`src/rtl/nd_2to1.sv`:
```
// Two-input merge node: two 4-phase receive channels feed one send channel through
// one-entry holding buffers, with round-robin arbitration when both buffers are full.
`timescale 1ns/1ps

`ifndef NS_ADDRESS_SIZE
`define NS_ADDRESS_SIZE 8
`endif
`ifndef NS_DATA_SIZE
`define NS_DATA_SIZE 8
`endif
`ifndef NS_REDUN_SIZE
`define NS_REDUN_SIZE 4
`endif

module nd_2to1 #(
    parameter int ASZ = `NS_ADDRESS_SIZE,
    parameter int DSZ = `NS_DATA_SIZE,
    parameter int RSZ = `NS_REDUN_SIZE,
    localparam int MSZ = ASZ + DSZ + RSZ
) (
    input  logic           i_clk,
    input  logic           reset,
    output logic           ready,
    input  logic           rcv0_req,
    input  logic [MSZ-1:0] rcv0_dat,
    output logic           rcv0_ack,
    input  logic           rcv1_req,
    input  logic [MSZ-1:0] rcv1_dat,
    output logic           rcv1_ack,
    output logic           snd0_req,
    output logic [MSZ-1:0] snd0_dat,
    input  logic           snd0_ack
);

    typedef enum logic {RxIdle, RxWaitLo} rx_st_e;
    typedef enum logic [1:0] {TxIdle, TxWaitHi, TxWaitLo} tx_st_e;

    logic                r_ready;
    logic [1:0]          r_sreq_m, r_sreq;
    logic                r_sack_m, r_sack;
    rx_st_e              r_rx_st [2];
    rx_st_e              w_rx_st_nx [2];
    logic [1:0]          r_full, w_full_nx;
    logic [1:0][MSZ-1:0] r_buf, w_buf_nx;
    logic [1:0][MSZ-1:0] w_rcv_dat;
    tx_st_e              r_tx_st, w_tx_st_nx;
    logic                r_sel, w_sel_nx;
    logic                r_ptr, w_ptr_nx;
    logic [MSZ-1:0]      r_snd_dat, w_snd_dat_nx;

    assign w_rcv_dat = {rcv1_dat, rcv0_dat};

    // Peers run on unrelated clocks: two-flop synchronisers on every incoming handshake line.
    always_ff @(posedge i_clk) begin
        if (reset) begin
            r_ready  <= 1'b0;
            r_sreq_m <= '0;
            r_sreq   <= '0;
            r_sack_m <= 1'b0;
            r_sack   <= 1'b0;
        end else begin
            r_ready  <= 1'b1;
            r_sreq_m <= {rcv1_req, rcv0_req};
            r_sreq   <= r_sreq_m;
            r_sack_m <= snd0_ack;
            r_sack   <= r_sack_m;
        end
    end

    always_ff @(posedge i_clk) begin
        if (reset) begin
            for (int i = 0; i < 2; i++) begin
                r_rx_st[i] <= RxIdle;
            end
            r_full    <= '0;
            r_buf     <= '0;
            r_tx_st   <= TxIdle;
            r_sel     <= 1'b0;
            r_ptr     <= 1'b0;
            r_snd_dat <= '0;
        end else begin
            for (int i = 0; i < 2; i++) begin
                r_rx_st[i] <= w_rx_st_nx[i];
            end
            r_full    <= w_full_nx;
            r_buf     <= w_buf_nx;
            r_tx_st   <= w_tx_st_nx;
            r_sel     <= w_sel_nx;
            r_ptr     <= w_ptr_nx;
            r_snd_dat <= w_snd_dat_nx;
        end
    end

    // Set (receive) requires an empty buffer and clear (send) a full one, so they never collide.
    always_comb begin
        for (int i = 0; i < 2; i++) begin
            w_rx_st_nx[i] = r_rx_st[i];
        end
        w_full_nx    = r_full;
        w_buf_nx     = r_buf;
        w_tx_st_nx   = r_tx_st;
        w_sel_nx     = r_sel;
        w_ptr_nx     = r_ptr;
        w_snd_dat_nx = r_snd_dat;

        for (int i = 0; i < 2; i++) begin
            case (r_rx_st[i])
                RxIdle: begin
                    if (r_sreq[i] && !r_full[i]) begin
                        w_buf_nx[i]   = w_rcv_dat[i];
                        w_full_nx[i]  = 1'b1;
                        w_rx_st_nx[i] = RxWaitLo;
                    end
                end
                RxWaitLo: begin
                    if (!r_sreq[i]) begin
                        w_rx_st_nx[i] = RxIdle;
                    end
                end
                default: w_rx_st_nx[i] = RxIdle;
            endcase
        end

        case (r_tx_st)
            TxIdle: begin
                if (|r_full) begin
                    w_sel_nx     = (r_full[0] && r_full[1]) ? r_ptr : r_full[1];
                    w_snd_dat_nx = r_buf[w_sel_nx];
                    w_tx_st_nx   = TxWaitHi;
                end
            end
            TxWaitHi: begin
                if (r_sack) begin
                    w_full_nx[r_sel] = 1'b0;
                    w_ptr_nx         = ~r_sel;
                    w_tx_st_nx       = TxWaitLo;
                end
            end
            TxWaitLo: begin
                if (!r_sack) begin
                    w_tx_st_nx = TxIdle;
                end
            end
            default: w_tx_st_nx = TxIdle;
        endcase
    end

    assign ready    = r_ready;
    assign rcv0_ack = (r_rx_st[0] == RxWaitLo);
    assign rcv1_ack = (r_rx_st[1] == RxWaitLo);
    assign snd0_req = (r_tx_st == TxWaitHi);
    assign snd0_dat = r_snd_dat;

endmodule

```
`config.mk`:
```
export PLATFORM = asap7
export DESIGN_NAME = nd_2to1
export DESIGN_NICKNAME = d
export VERILOG_FILES = /design/src/rtl/nd_2to1.sv
export SDC_FILE = /design/constraint.sdc
export NUM_CORES = 1
export LEC_CHECK = 0
export ABC_AREA = 1
export BUFFER_PORTS_ARGS = -buffer_cell BUFx2_ASAP7_75t_R
export CAP_MARGIN = 20
export CORE_UTILIZATION = 57
export CORNER = TC
export CTS_CLUSTER_SIZE = 8
export DETAILED_ROUTE_END_ITERATION = 8
export GPL_TIMING_DRIVEN = 0
export HOLD_SLACK_MARGIN = 3.0
export PLACE_DENSITY = 0.87
export SLEW_MARGIN = 20
export SYNTH_ARGS = -nofsm -noshare
export SYNTH_HDL_FRONTEND = slang
export SYNTH_SLANG_ARGS = --single-unit
```
`constraint.sdc`:
```
# times in ps, capacitances in fF
create_clock -name i_clk -period 290 [get_ports i_clk]
set_clock_uncertainty 20 [all_clocks]
set_input_delay 14.5 -clock i_clk [delete_from_list [all_inputs] [get_ports i_clk]]
set_output_delay 14.5 -clock i_clk [all_outputs]
set_load 3 [all_outputs]
```
# Word level (Yosys, flattened, before mapping)
# Memories as Yosys holds them, arrays and structs flattened.
# Cells that the tools add are included.
totals:
  memories: 1
  register_bits: 73
  word_cells: 67
  mem_bits_rw: 2
mem_list:
  columns: ["memory", "depth", "word_bits", "rd", "rd_clocked_by_memory_dff", "write_ports", "line", "text"]
  rows:
  - ["r_rx_st", 2, 1, 2, 0, 2, "41", "rx_st_e r_rx_st [2];"]
classes:
  mux: 26
  eq_ne: 5
  n_lt_le_gt_ge: 3
  reduce_logical: 13
  bitwise_logic: 7
op_table:
  columns: ["op", "count"]
  rows:
  - ["2-to-1 mux 20 bit", 2]
  - ["2-to-1 mux 1 bit", 15]
  - ["2-to-1 mux 2 bit", 5]
  - ["AND reduction 2 bit", 4]
  - ["one-hot mux 2 bit (3 select lines)", 1]
  - ["logical AND 1 bit", 4]
  - ["< comparator 1 x 2 -> 1 bit (second input constant)", 2]
  - ["inequality test 2 bit (second input constant)", 2]
  - ["one-hot mux 1 bit (2 select lines)", 2]
  - ["inverter 1 bit", 3]
  - ["AND reduction 3 bit", 1]
  - ["AND 2 bit", 1]
  - ["== test 2 x 1 -> 1 bit (second input constant)", 1]
  - ["== test 2 bit (second input constant)", 1]
  - ["logical NOT 1 bit", 2]
  - ["logical NOT 2 bit", 1]
  - ["inequality test 2 x 1 -> 1 bit (second input constant)", 1]
  - ["inverter 2 bit", 1]
  - ["OR 1 bit", 2]
  - ["OR reduction 2 bit", 1]
  - ["demux 1 bit (select 1 bit)", 1]
  - ["greater-or-equal comparator 1 bit (second input constant)", 1]

# Longest topological paths before layout
# Gate-level depths: netlist (run 1).
logic_depth:
  depth_word: 8
  depth_mapped: 6
  ltp_nobuf: 5

# Worst setup path after synthesis (run 1)
# OpenSTA, ideal clock, no wires.
synth_timing:
  path_kind: "register to register"
  startpoint: "register r_full[0]"
  endpoint: "register r_snd_dat[4], in the netlist snd0_dat[4]"
  required_time_ps: 249.3
  stages_incl_launch_ff: 6
  path_buffers: 1
  t_arrival_ps: 171.9
  setup_ps: 20.7
  slack_ps: 77.4
  synth_period_minus_slack_ps: 212.6
  path_cell_list: "DFFHQNx1 INVx2 AOI21x1 BUFx2 OR2x2 AOI21x1"
synth_between:
  elab_chain_cells: 4
  elab_cells_between_ends: 6
  cone_classes: "3 x mux; 3 x reduce/logical"
synth_rtl:
  columns: ["item", "line", "text"]
  rows:
  - ["start: declaration", "43", "logic [1:0] r_full, w_full_nx;"]
  - ["start signal: assignment", "85", "r_full <= w_full_nx;"]
  - ["logical AND 1 bit", "127", "w_sel_nx = (r_full[0] && r_full[1]) ? r_ptr : r_full[1];"]
  - ["2-to-1 mux 1 bit", "127", null]
  - ["2-to-1 mux 20 bit (not written as such) (2 in a row)", "128", "w_snd_dat_nx = r_buf[w_sel_nx];"]
  - ["end signal: assignment", "90", "r_snd_dat <= w_snd_dat_nx;"]
  - ["end: declaration", "49", "logic [MSZ-1:0] r_snd_dat, w_snd_dat_nx;"]
# Parallel ways exist; a longest one is shown, timed or not. The select of a mux whose other input is x is not followed.
# A chain may end at the register's enable or synchronous reset.

# Final worst setup path (run 1)
layout_timing:
  startpoint: "register r_full[0]"
  endpoint: "register r_buf[19] (netlist bit)"
layout_between:
  elab_chain_cells: 3
layout_rtl:
  columns: ["item", "line", "text"]
  rows:
  - ["logical NOT 1 bit", "109", "if (r_sreq[i] && !r_full[i]) begin"]
  - ["logical AND 1 bit", "109", null]
  - ["AND reduction 2 bit (no line)", null, null]
  - ["end signal: assignment", "86", "r_buf <= w_buf_nx;"]
  - ["end: declaration", "44", "logic [1:0][MSZ-1:0] r_buf, w_buf_nx;"]
# No other way between the ends.

==> metrics, run 1 <==
run status=completed; maximum root-to-sink buffer count=2; Setup crit end kind=register; post-route fraction of the period consumed by the critical path=85.71%; number of non-filler instances in the completed layout=739; area enclosed by the die boundary=134.4 um2; # nets final=709; global-route congestion overflow total=0; count of vias placed by the detailed router=4325; final count of hold timing violations=0; maximum vdd drop=4.099 mV; cells taking the most area after synthesis=DFFHQNx1 42%, AOI21x1 19%, NAND2x1 11%; Setup Total Neg Slack=0 ps; global-route usage over all layers=10.33%; clock insertion delay at the later pin of the skew report=65 ps; final standard cell utilization of the core=81.63%; synthesized flop and latch total=75; largest fanout of any net on the critical path=10; Worst-Margin Slew=73.59 ps; detailed placer's ending HPWL=742 um; average size of a mapped cell=0.1279 um2; routability congestion estimate from global placement=0.5360; async set-reset flop share out of synthesis=0%; worst slack on hold paths=11.92 ps; # fillers=433; via count of the first global-routing pass=4150; layout-stage area growth over the synthesis result=40.55%; area post-placement=59.38 um2; horizontal extent of the die=11.59 um; net count after synthesis=455; io pins=69; Setup Slack @ Placement=61.58 ps; iteration-0 DRC count of the detailed router=27; clock tree from TritonCTS=built; critical path data arrival time=281 ps; final std cell area, no fill=73.73 um2; Hold Crit Depth=6; starting density of the core=58.08%; Post-Synthesis Cell Area=52.46 um2; Setup crit start=r_full[0]; CTS Root Cell=BUFx2; number of violations of the max-capacitance limit=0; Max stage delay on crit path=80 ps; cell total after placement=547; count of buffers from port buffering=67; top cell type's share of synthesized area=41.69%; Final Max Slew Viols=0; commonest cells in the netlist=84 x AOI21x1, 75 x DFFHQNx1, 65 x NAND2x1; count of antenna-violating nets left after detailed routing=0; final critical delay including setup and external delays=248.5 ps; overall power after layout=0.6942 mW; buffers inserted during post-CTS setup optimization=0; most frequently used flop master after synthesis=DFFHQNx1; critical path, cell by cell=INVx2, NOR2x1, BUFx3, NAND2x1, BUFx2, AOI21x1, BUFx2; H-tree depth=3; hold_sp=rcv1_req; TritonCTS buffer count=9; leakage power total=70.39 nW; Diodes inserted=0; Distinct cells, synth=17; routed wirelength normalized by instance count=1.560 um; share of post-route cells with drive strength above 1=48.43%; wire length reported by the detailed router=1.153 mm; CP required=323 ps; worst slew slack as a fraction of its limit=77.00%; fmax=4.023 GHz; global-route wire length before repair=1.805 mm; worst-case hold path end point=r_sreq_m[1]; cell mode on critical path=BUFx2; R2R Path End=r_buf[19]; pin count of the biggest net entering global routing=12; Final WS setup=41.45 ps; number of core rows=35; cell with the largest stage delay on the worst path=DFFHQNx1; post-synthesis instance total=410; DRC violation count after routing=0; Final Setup Violations=0; register area share after synthesis=41.69%; CTS Sinks=75; number of warnings issued by yosys=1; first-pass iteration count of the detailed router=4; area of the core=90.32 um2; RSZ-0062 raised after global routing=false; post-synth top area cell=DFFHQNx1; number of gates resized after cts=0; element type at the critical path start=register; worst flop-to-flop path startpoint=r_full[0]; HP Class=in2reg; drt via density=5.853; most frequent cell after synthesis=AOI21x1; Clock Pin Slew Worst Setup and Hold Paths=36 ps; die span in y=11.59 um; Critical Setup Path Class=reg2reg; power per standard cell area=9416 nW/um2; depth of the worst register-to-register path=7; setup slack on the worst flop-to-flop path=41 ps
[report_power, final]
part           switching, mW  internal, mW  total, mW
Clock                  0.104        0.0822      0.186
Combinational         0.0895        0.0782      0.168
Sequential            0.0126         0.328      0.340
[per-layer routing]
metal  global-route usage [%]  wire, um
M2                      20.22       402
M3                      23.77       626
M4                      3.252        87
M5                      2.602        37
M6                          0         0
M7                          0         0
[state kept, by name, indices dropped and copies added (netlist names), 2 cells and up]
signal / flops
r_buf: 40
r_full: 2
r_rx_st: 2
r_sreq: 2
r_sreq_m: 2
r_tx_st: 2
snd0_dat: 20
[critical path: cells and delay by family (launching register included)]
family                 cells  cell delay (ps)
flip-flops                 1               80
AO/OA/AOI/OAI              1               11
buffers and inverters      4               95
AND/OR/NAND/NOR            2               30
[how the worst max path moves through the flow]
stage,cells past startpoint,slack [ps],end
3_3_place_gp,5,63,snd0_dat[0]
6_report,7,41,r_buf[19]
4_1_cts,7,45,r_buf[7]
5_1_grt,7,31,r_buf[19]
2_1_floorplan,5,77,snd0_dat[4]
3_5_place_dp,5,62,snd0_dat[0]
[timing repair]
action | in CTS | in global routing
hold buffers | 114 | 62
endpoints found under the setup margin | 0 | 0
endpoints found under the hold margin | 71 | 18
[placed cells by master (no fill, tap or decap)]
cell type	n
OA211x2	2
BUFx2	271
NOR2x1	8
AOI21x1	84
INVx1	48
BUFx4f	2
INVx2	3
NAND2x1	65
AND3x1	2
OA21x2	2
AND2x2	6
BUFx6f	8
NAND2x2	1
DFFHQNx1	75
BUFx10	2
BUFx3	7
AO21x1	41
OR2x2	20
OAI21x1	22
[cells by family after synthesis]
logic type / share of synthesized area, %
flops: 41.69
simple gates: 17.12
compound gates: 31.24
buf+inv: 9.950
[area by class of cell]
type	count	area (um2)	share of cell area (%)
clock buffers	16	1.516	2.057
flip-flops and latches	75	21.87	29.66
well taps	70	2.041	2.768
plain buffers	31	2.945	3.994
multi-input cells	253	25.37	34.41
inverters	51	2.274	3.085
repair buffers	243	17.71	24.03
Note: power is estimated with default switching activity, not from simulation.
==> inputs of run 2 (changes only) <==
--- a/config.mk
+++ b/config.mk
@@ -8,13 +8,15 @@
 export ABC_AREA = 1
 export BUFFER_PORTS_ARGS = -buffer_cell BUFx2_ASAP7_75t_R
 export CAP_MARGIN = 20
-export CORE_UTILIZATION = 57
+export CORE_UTILIZATION = 60
 export CORNER = TC
 export CTS_CLUSTER_SIZE = 8
 export DETAILED_ROUTE_END_ITERATION = 8
+export GPL_ROUTABILITY_DRIVEN = 0
 export GPL_TIMING_DRIVEN = 0
 export HOLD_SLACK_MARGIN = 3.0
-export PLACE_DENSITY = 0.87
+export PLACE_DENSITY = 0.9
+export SKIP_LAST_GASP = 1
 export SLEW_MARGIN = 20
 export SYNTH_ARGS = -nofsm -noshare
 export SYNTH_HDL_FRONTEND = slang
==> constraint.sdc (replaced) <==
# times in ps, capacitances in fF
create_clock -name i_clk -period 318 [get_ports i_clk]
set_clock_uncertainty 20 [all_clocks]
set_input_delay 15.9 -clock i_clk [delete_from_list [all_inputs] [get_ports i_clk]]
set_output_delay 15.9 -clock i_clk [all_outputs]
set_load 3 [all_outputs]
==> run 2 against run 1 <==
Effect of this change: utilization up 5.6 points; critical path depth unchanged; sequential power down 8.5%; worst hold slack worse by 1.7 ps; via count up 2.0%; sequential share of layout area down 0.26 points; combinational power down 8%; clock power up 20%; register-to-register slack better by 21 ps; power down 0.79%; die area down 4.1%; cell count down 0.14%; critical path type unchanged; largest power group unchanged; highest routed layer unchanged.
==> metrics, run 2 (synthesized netlist as in run 1, its figures left out) <==
run status=completed; commonest non-fill, non-tap cell in the layout=BUFx2; area enclosed by the die boundary=128.8 um2; count of buffers from port buffering=67; final critical delay including setup and external delays=255.3 ps; HP Class=in2reg; count of vias placed by the detailed router=4413; top library cells by usage in the layout, fill and taps aside=269 x BUFx2, 84 x AOI21x1, 75 x DFFHQNx1, 65 x NAND2x1, 48 x INVx1; wl on M2=411 um; first-pass iteration count of the detailed router=4; Final Setup Violations=0; global-route wire length before repair=1.806 mm; layout-stage area growth over the synthesis result=41.77%; final std cell area, no fill=74.37 um2; Diodes inserted=0; fmax=3.917 GHz; final standard cell utilization of the core=87.23%; number of core rows=34; via count of the first global-routing pass=4213; Worst-Margin Slew=73.65 ps; wire length reported by the detailed router=1.220 mm; io pins=69; # fillers=339; starting density of the core=61.53%; global-route usage over all layers=11.19%; area post-placement=59.33 um2; worst slack on hold paths=10.27 ps; routed wirelength normalized by instance count=1.653 um; Sequential cell area=21.87 um2; number of flip-flops under the largest register name=40; iteration-0 DRC count of the detailed router=64; die span in y=11.35 um; M3 WL post-DR=666 um; leakage power total=71.62 nW; element type at the critical path start=register; largest fanout of any net on the critical path=10; CTS Root Cell=BUFx2; power per standard cell area=9261 nW/um2; Critical Setup Path Class=reg2reg; maximum root-to-sink buffer count=2; DRC violation count after routing=0; maximum vdd drop=3.843 mV; cell mode on critical path=BUFx2; # nets final=710; global-route congestion overflow total=0; Setup crit end kind=register; pin count of the biggest net entering global routing=13; drt via density=5.980; buffers inserted during post-CTS setup optimization=0; clock tree from TritonCTS=built; detailed placer's ending HPWL=739.7 um; Clock Pin Slew Worst Setup and Hold Paths=43 ps; CTS Sinks=75; Multi-input gate area=25.37 um2; CP required=352 ps; Max stage delay on crit path=66 ps; count of antenna-violating nets left after detailed routing=0; clock insertion delay at the later pin of the skew report=67 ps; number of violations of the max-capacitance limit=0; worst slew slack as a fraction of its limit=76.98%; number of gates resized after cts=0; register containing the most flip-flops in the final layout=r_buf; TritonCTS buffer count=9; critical path, cell by cell=INVx1, AND3x1, BUFx3, NAND2x1, BUFx2, AOI21x1, BUFx2; RSZ-0062 raised after global routing=false; setup slack on the worst flop-to-flop path=63 ps; H-tree depth=3; area of the core=85.26 um2; horizontal extent of the die=11.35 um; cell with the largest stage delay on the worst path=DFFHQNx1; Final Max Slew Viols=0; hold-fix buffers at CTS=114; final count of hold timing violations=0; post-route fraction of the period consumed by the critical path=80.28%; share of post-route cells with drive strength above 1=48.51%; Setup Total Neg Slack=0 ps; critical path data arrival time=290 ps; M4 WL=103 um
[run 2: critical path: cells and delay by family (launching register included)]
family,cells,cell delay (ps)
flip-flops,1,66
buffers and inverters,4,97
AO/OA/AOI/OAI,1,12
AND/OR/NAND/NOR,2,45
[run 2: final timing paths]
path           startpoint  cells after the start   endpoint
max             r_sreq[1]                      7  r_buf[33]
max reg2reg     r_sreq[1]                      7  r_buf[33]
min          rcv0_dat[10]                      7  r_buf[10]
min reg2reg      r_sack_m                      1     r_sack
[run 2: cell type report]
type,instances,area share [%]
well taps,68,2.666
flip-flops and latches,75,29.41
repair buffers,244,23.92
plain buffers,31,3.960
multi-input cells,253,34.11
inverters,51,3.058
clock buffers,16,2.882
[run 2: where the power goes]
part	internal, mW	switching [mW]
logic	0.0714	0.0829
clock network	0.123	0.101
registers	0.299	0.0117
total	0.493	0.195
[run 2: through the flow]
step	power (mW)	setup slack (ps)	cells
6_report	0.6887	62.69	738
5_1_grt	0.7033	52.32	738
4_1_cts	0.6727	73.17	675
3_5_place_dp	0.4462	88.97	545
3_3_place_gp	0.4442	90.63	545
2_1_floorplan	0.4160	105.4	410
[run 2: routing by layer]
metal	global-route usage, %	vias up	part of all wire (%)
M4	3.084	50	8.4
M6	0	0	0
M3	25.00	233	55
M2	22.29	2314	34
M7	0	-	0
M1	-	1816	-
M5	3.731	0	3.2
==> inputs of run 3 (changes only) <==
--- a/config.mk
+++ b/config.mk
@@ -8,14 +8,14 @@
 export ABC_AREA = 1
 export BUFFER_PORTS_ARGS = -buffer_cell BUFx2_ASAP7_75t_R
 export CAP_MARGIN = 20
-export CORE_UTILIZATION = 60
+export CORE_UTILIZATION = 57
 export CORNER = TC
 export CTS_CLUSTER_SIZE = 8
 export DETAILED_ROUTE_END_ITERATION = 8
 export GPL_ROUTABILITY_DRIVEN = 0
 export GPL_TIMING_DRIVEN = 0
 export HOLD_SLACK_MARGIN = 3.0
-export PLACE_DENSITY = 0.9
+export PLACE_DENSITY = 0.87
 export SKIP_LAST_GASP = 1
 export SLEW_MARGIN = 20
 export SYNTH_ARGS = -nofsm -noshare
==> constraint.sdc (replaced) <==
# times in ps, capacitances in fF
create_clock -name i_clk -period 250 [get_ports i_clk]
set_clock_uncertainty 20 [all_clocks]
set_input_delay 12.5 -clock i_clk [delete_from_list [all_inputs] [get_ports i_clk]]
set_output_delay 12.5 -clock i_clk [all_outputs]
set_load 3 [all_outputs]
==> run 3 against run 2 <==
Effect of this change: register-to-register slack worse by 56 ps; design area shrank 0.61%; setup slack worse by 56 ps; via count is 1.3% lower; largest cell class unchanged; global-route usage fell by 0.86 points; maximum frequency rose by 4.7%; largest power group unchanged; sequential share of layout area grew 0.20 points; critical path type unchanged; cell count increased by 0.27%; sequential power up 27%; flip-flop and latch count unchanged.
==> metrics, run 3 (synthesized netlist as in run 1, its figures left out) <==
detailed placer's ending HPWL=742 um; clock tree from TritonCTS=built; # nets final=710; TritonCTS buffer count=9; register containing the most flip-flops in the final layout=r_buf; starting density of the core=58.08%; Hold Crit Depth=6; element type at the critical path start=register; clock insertion delay at the later pin of the skew report=65 ps; via count of the first global-routing pass=4147; Final WS setup=6.255 ps; count of antenna-violating nets left after detailed routing=0; share of post-route cells with drive strength above 1=48.66%; leakage power total=70.39 nW; top library cells by usage in the layout, fill and taps aside=271 x BUFx2, 84 x AOI21x1, 74 x DFFHQNx1, 65 x NAND2x1, 48 x INVx1; worst-case hold path end point=r_sreq_m[1]; routed wirelength normalized by instance count=1.597 um; CTS Root Cell=BUFx2; drt via density=5.884; hold_sp=rcv1_req; number of buffers and inverters on the critical path=4; post-route fraction of the period consumed by the critical path=97.50%; Setup crit start=r_full[0]; CTS Sinks=75; Final Setup Violations=0; HP Class=in2reg; io pins=69; layout-stage area growth over the synthesis result=40.91%; horizontal extent of the die=11.59 um; Setup Slack @ Placement=21.58 ps; final standard cell utilization of the core=81.84%; Clock Pin Slew Worst Setup and Hold Paths=36 ps; count of vias placed by the detailed router=4354; final critical delay including setup and external delays=243.7 ps; count of buffers from port buffering=67; pin count of the biggest net entering global routing=12; global-route usage over all layers=10.33%; H-tree depth=3; iteration-0 DRC count of the detailed router=43; maximum root-to-sink buffer count=2; global-route congestion overflow total=0; R2R Path End=r_buf[17]; DRC violation count after routing=0; CP required=283 ps; Critical Setup Path Class=reg2reg; critical path, cell by cell=INVx2, NOR2x1, BUFx3, NAND2x1, BUFx2, AOI21x1, BUFx2; Worst-Margin Slew=73.67 ps; Max stage delay on crit path=77 ps; Setup crit end kind=register; global-route wire length before repair=1.805 mm; largest fanout of any net on the critical path=10; worst slew slack as a fraction of its limit=76.98%; first-pass iteration count of the detailed router=4; cell class contributing the biggest share of worst-path delay=buffers and inverters; number of violations of the max-capacitance limit=0; number of flip-flops under the largest register name=40; commonest non-fill, non-tap cell in the layout=BUFx2; cell mode on critical path=BUFx2; area enclosed by the die boundary=134.4 um2; run status=completed; power per standard cell area=10920 nW/um2; fmax=4.103 GHz; die span in y=11.59 um; critical path data arrival time=276 ps; maximum vdd drop=4.723 mV; RSZ-0062 raised after global routing=true; depth of the worst register-to-register path=7; area of the core=90.32 um2; Final Max Slew Viols=0; cell with the largest stage delay on the worst path=DFFHQNx2; final count of hold timing violations=0; worst flop-to-flop path startpoint=r_full[0]; number of core rows=35; setup slack on the worst flop-to-flop path=6 ps; Diodes inserted=0; wire length reported by the detailed router=1.182 mm
[run 3: how the worst max path moves through the flow]
stage	to	slack, ps	depth (start not counted)
2_1_floorplan	snd0_dat[4]	37	5
3_3_place_gp	snd0_dat[0]	23	5
3_5_place_dp	snd0_dat[0]	22	5
4_1_cts	r_buf[7]	5	7
5_1_grt	r_buf[7]	-2	7
6_report	r_buf[17]	6	7
[run 3: layout make-up]
type	count	area, um2
Sequential cell	75	21.88
Multi-Input combinational cell	253	25.37
Tap cell	70	2.041
Fill cell	441	16.40
Buffer	31	3.033
Clock buffer	16	1.516
Inverter	51	2.274
Timing Repair Buffer	244	17.80
[run 3: stage by stage]
step	cell area, um2	setup TNS [ps]	power, mW	hold slack, ps	std cells
after floorplan	52.46	0	0.5291	-0.4765	410
after global placement	59.38	0	0.5651	9.384	547
after detailed placement	59.38	0	0.5678	9.497	547
after CTS	69.14	0	0.7891	-51.38	676
after global routing	73.92	-4.484	0.8274	7.424	740
final	73.92	0	0.8070	9.723	740
[run 3: worst reg2reg max path, stage delays in order (launching register included)]
cell	delay, ps
DFFHQNx2	77
INVx2	15
NOR2x1	16
BUFx3	35
NAND2x1	15
BUFx2	22
AOI21x1	11
BUFx2	22
[run 3: per-layer routing]
metal | global-route usage (%) | wire [um] | vias up
M5 | 2.602 | 47 | 0
M1 | - | - | 1816
M6 | 0 | 0 | 0
M4 | 3.252 | 86 | 46
M3 | 23.77 | 635 | 201
M2 | 20.22 | 412 | 2291
M7 | 0 | 0 | -
[run 3: power breakdown]
group / switching (mW) / internal [mW] / leakage, nW
Clock: 0.120 / 0.0953 / 1.71
Combinational: 0.105 / 0.0918 / 52.0
Sequential: 0.0145 / 0.380 / 16.7
Total: 0.240 / 0.567 / 70.4
[run 3: what timing repair did]
| item | CTS | global route |
|---|---|---|
| setup endpoints to repair | 0 | 23 |
| gates resized for setup | 0 | 4 |
| setup buffers | 0 | 1 |
| hold buffers | 113 | 63 |
| hold endpoints to repair | 72 | 18 |
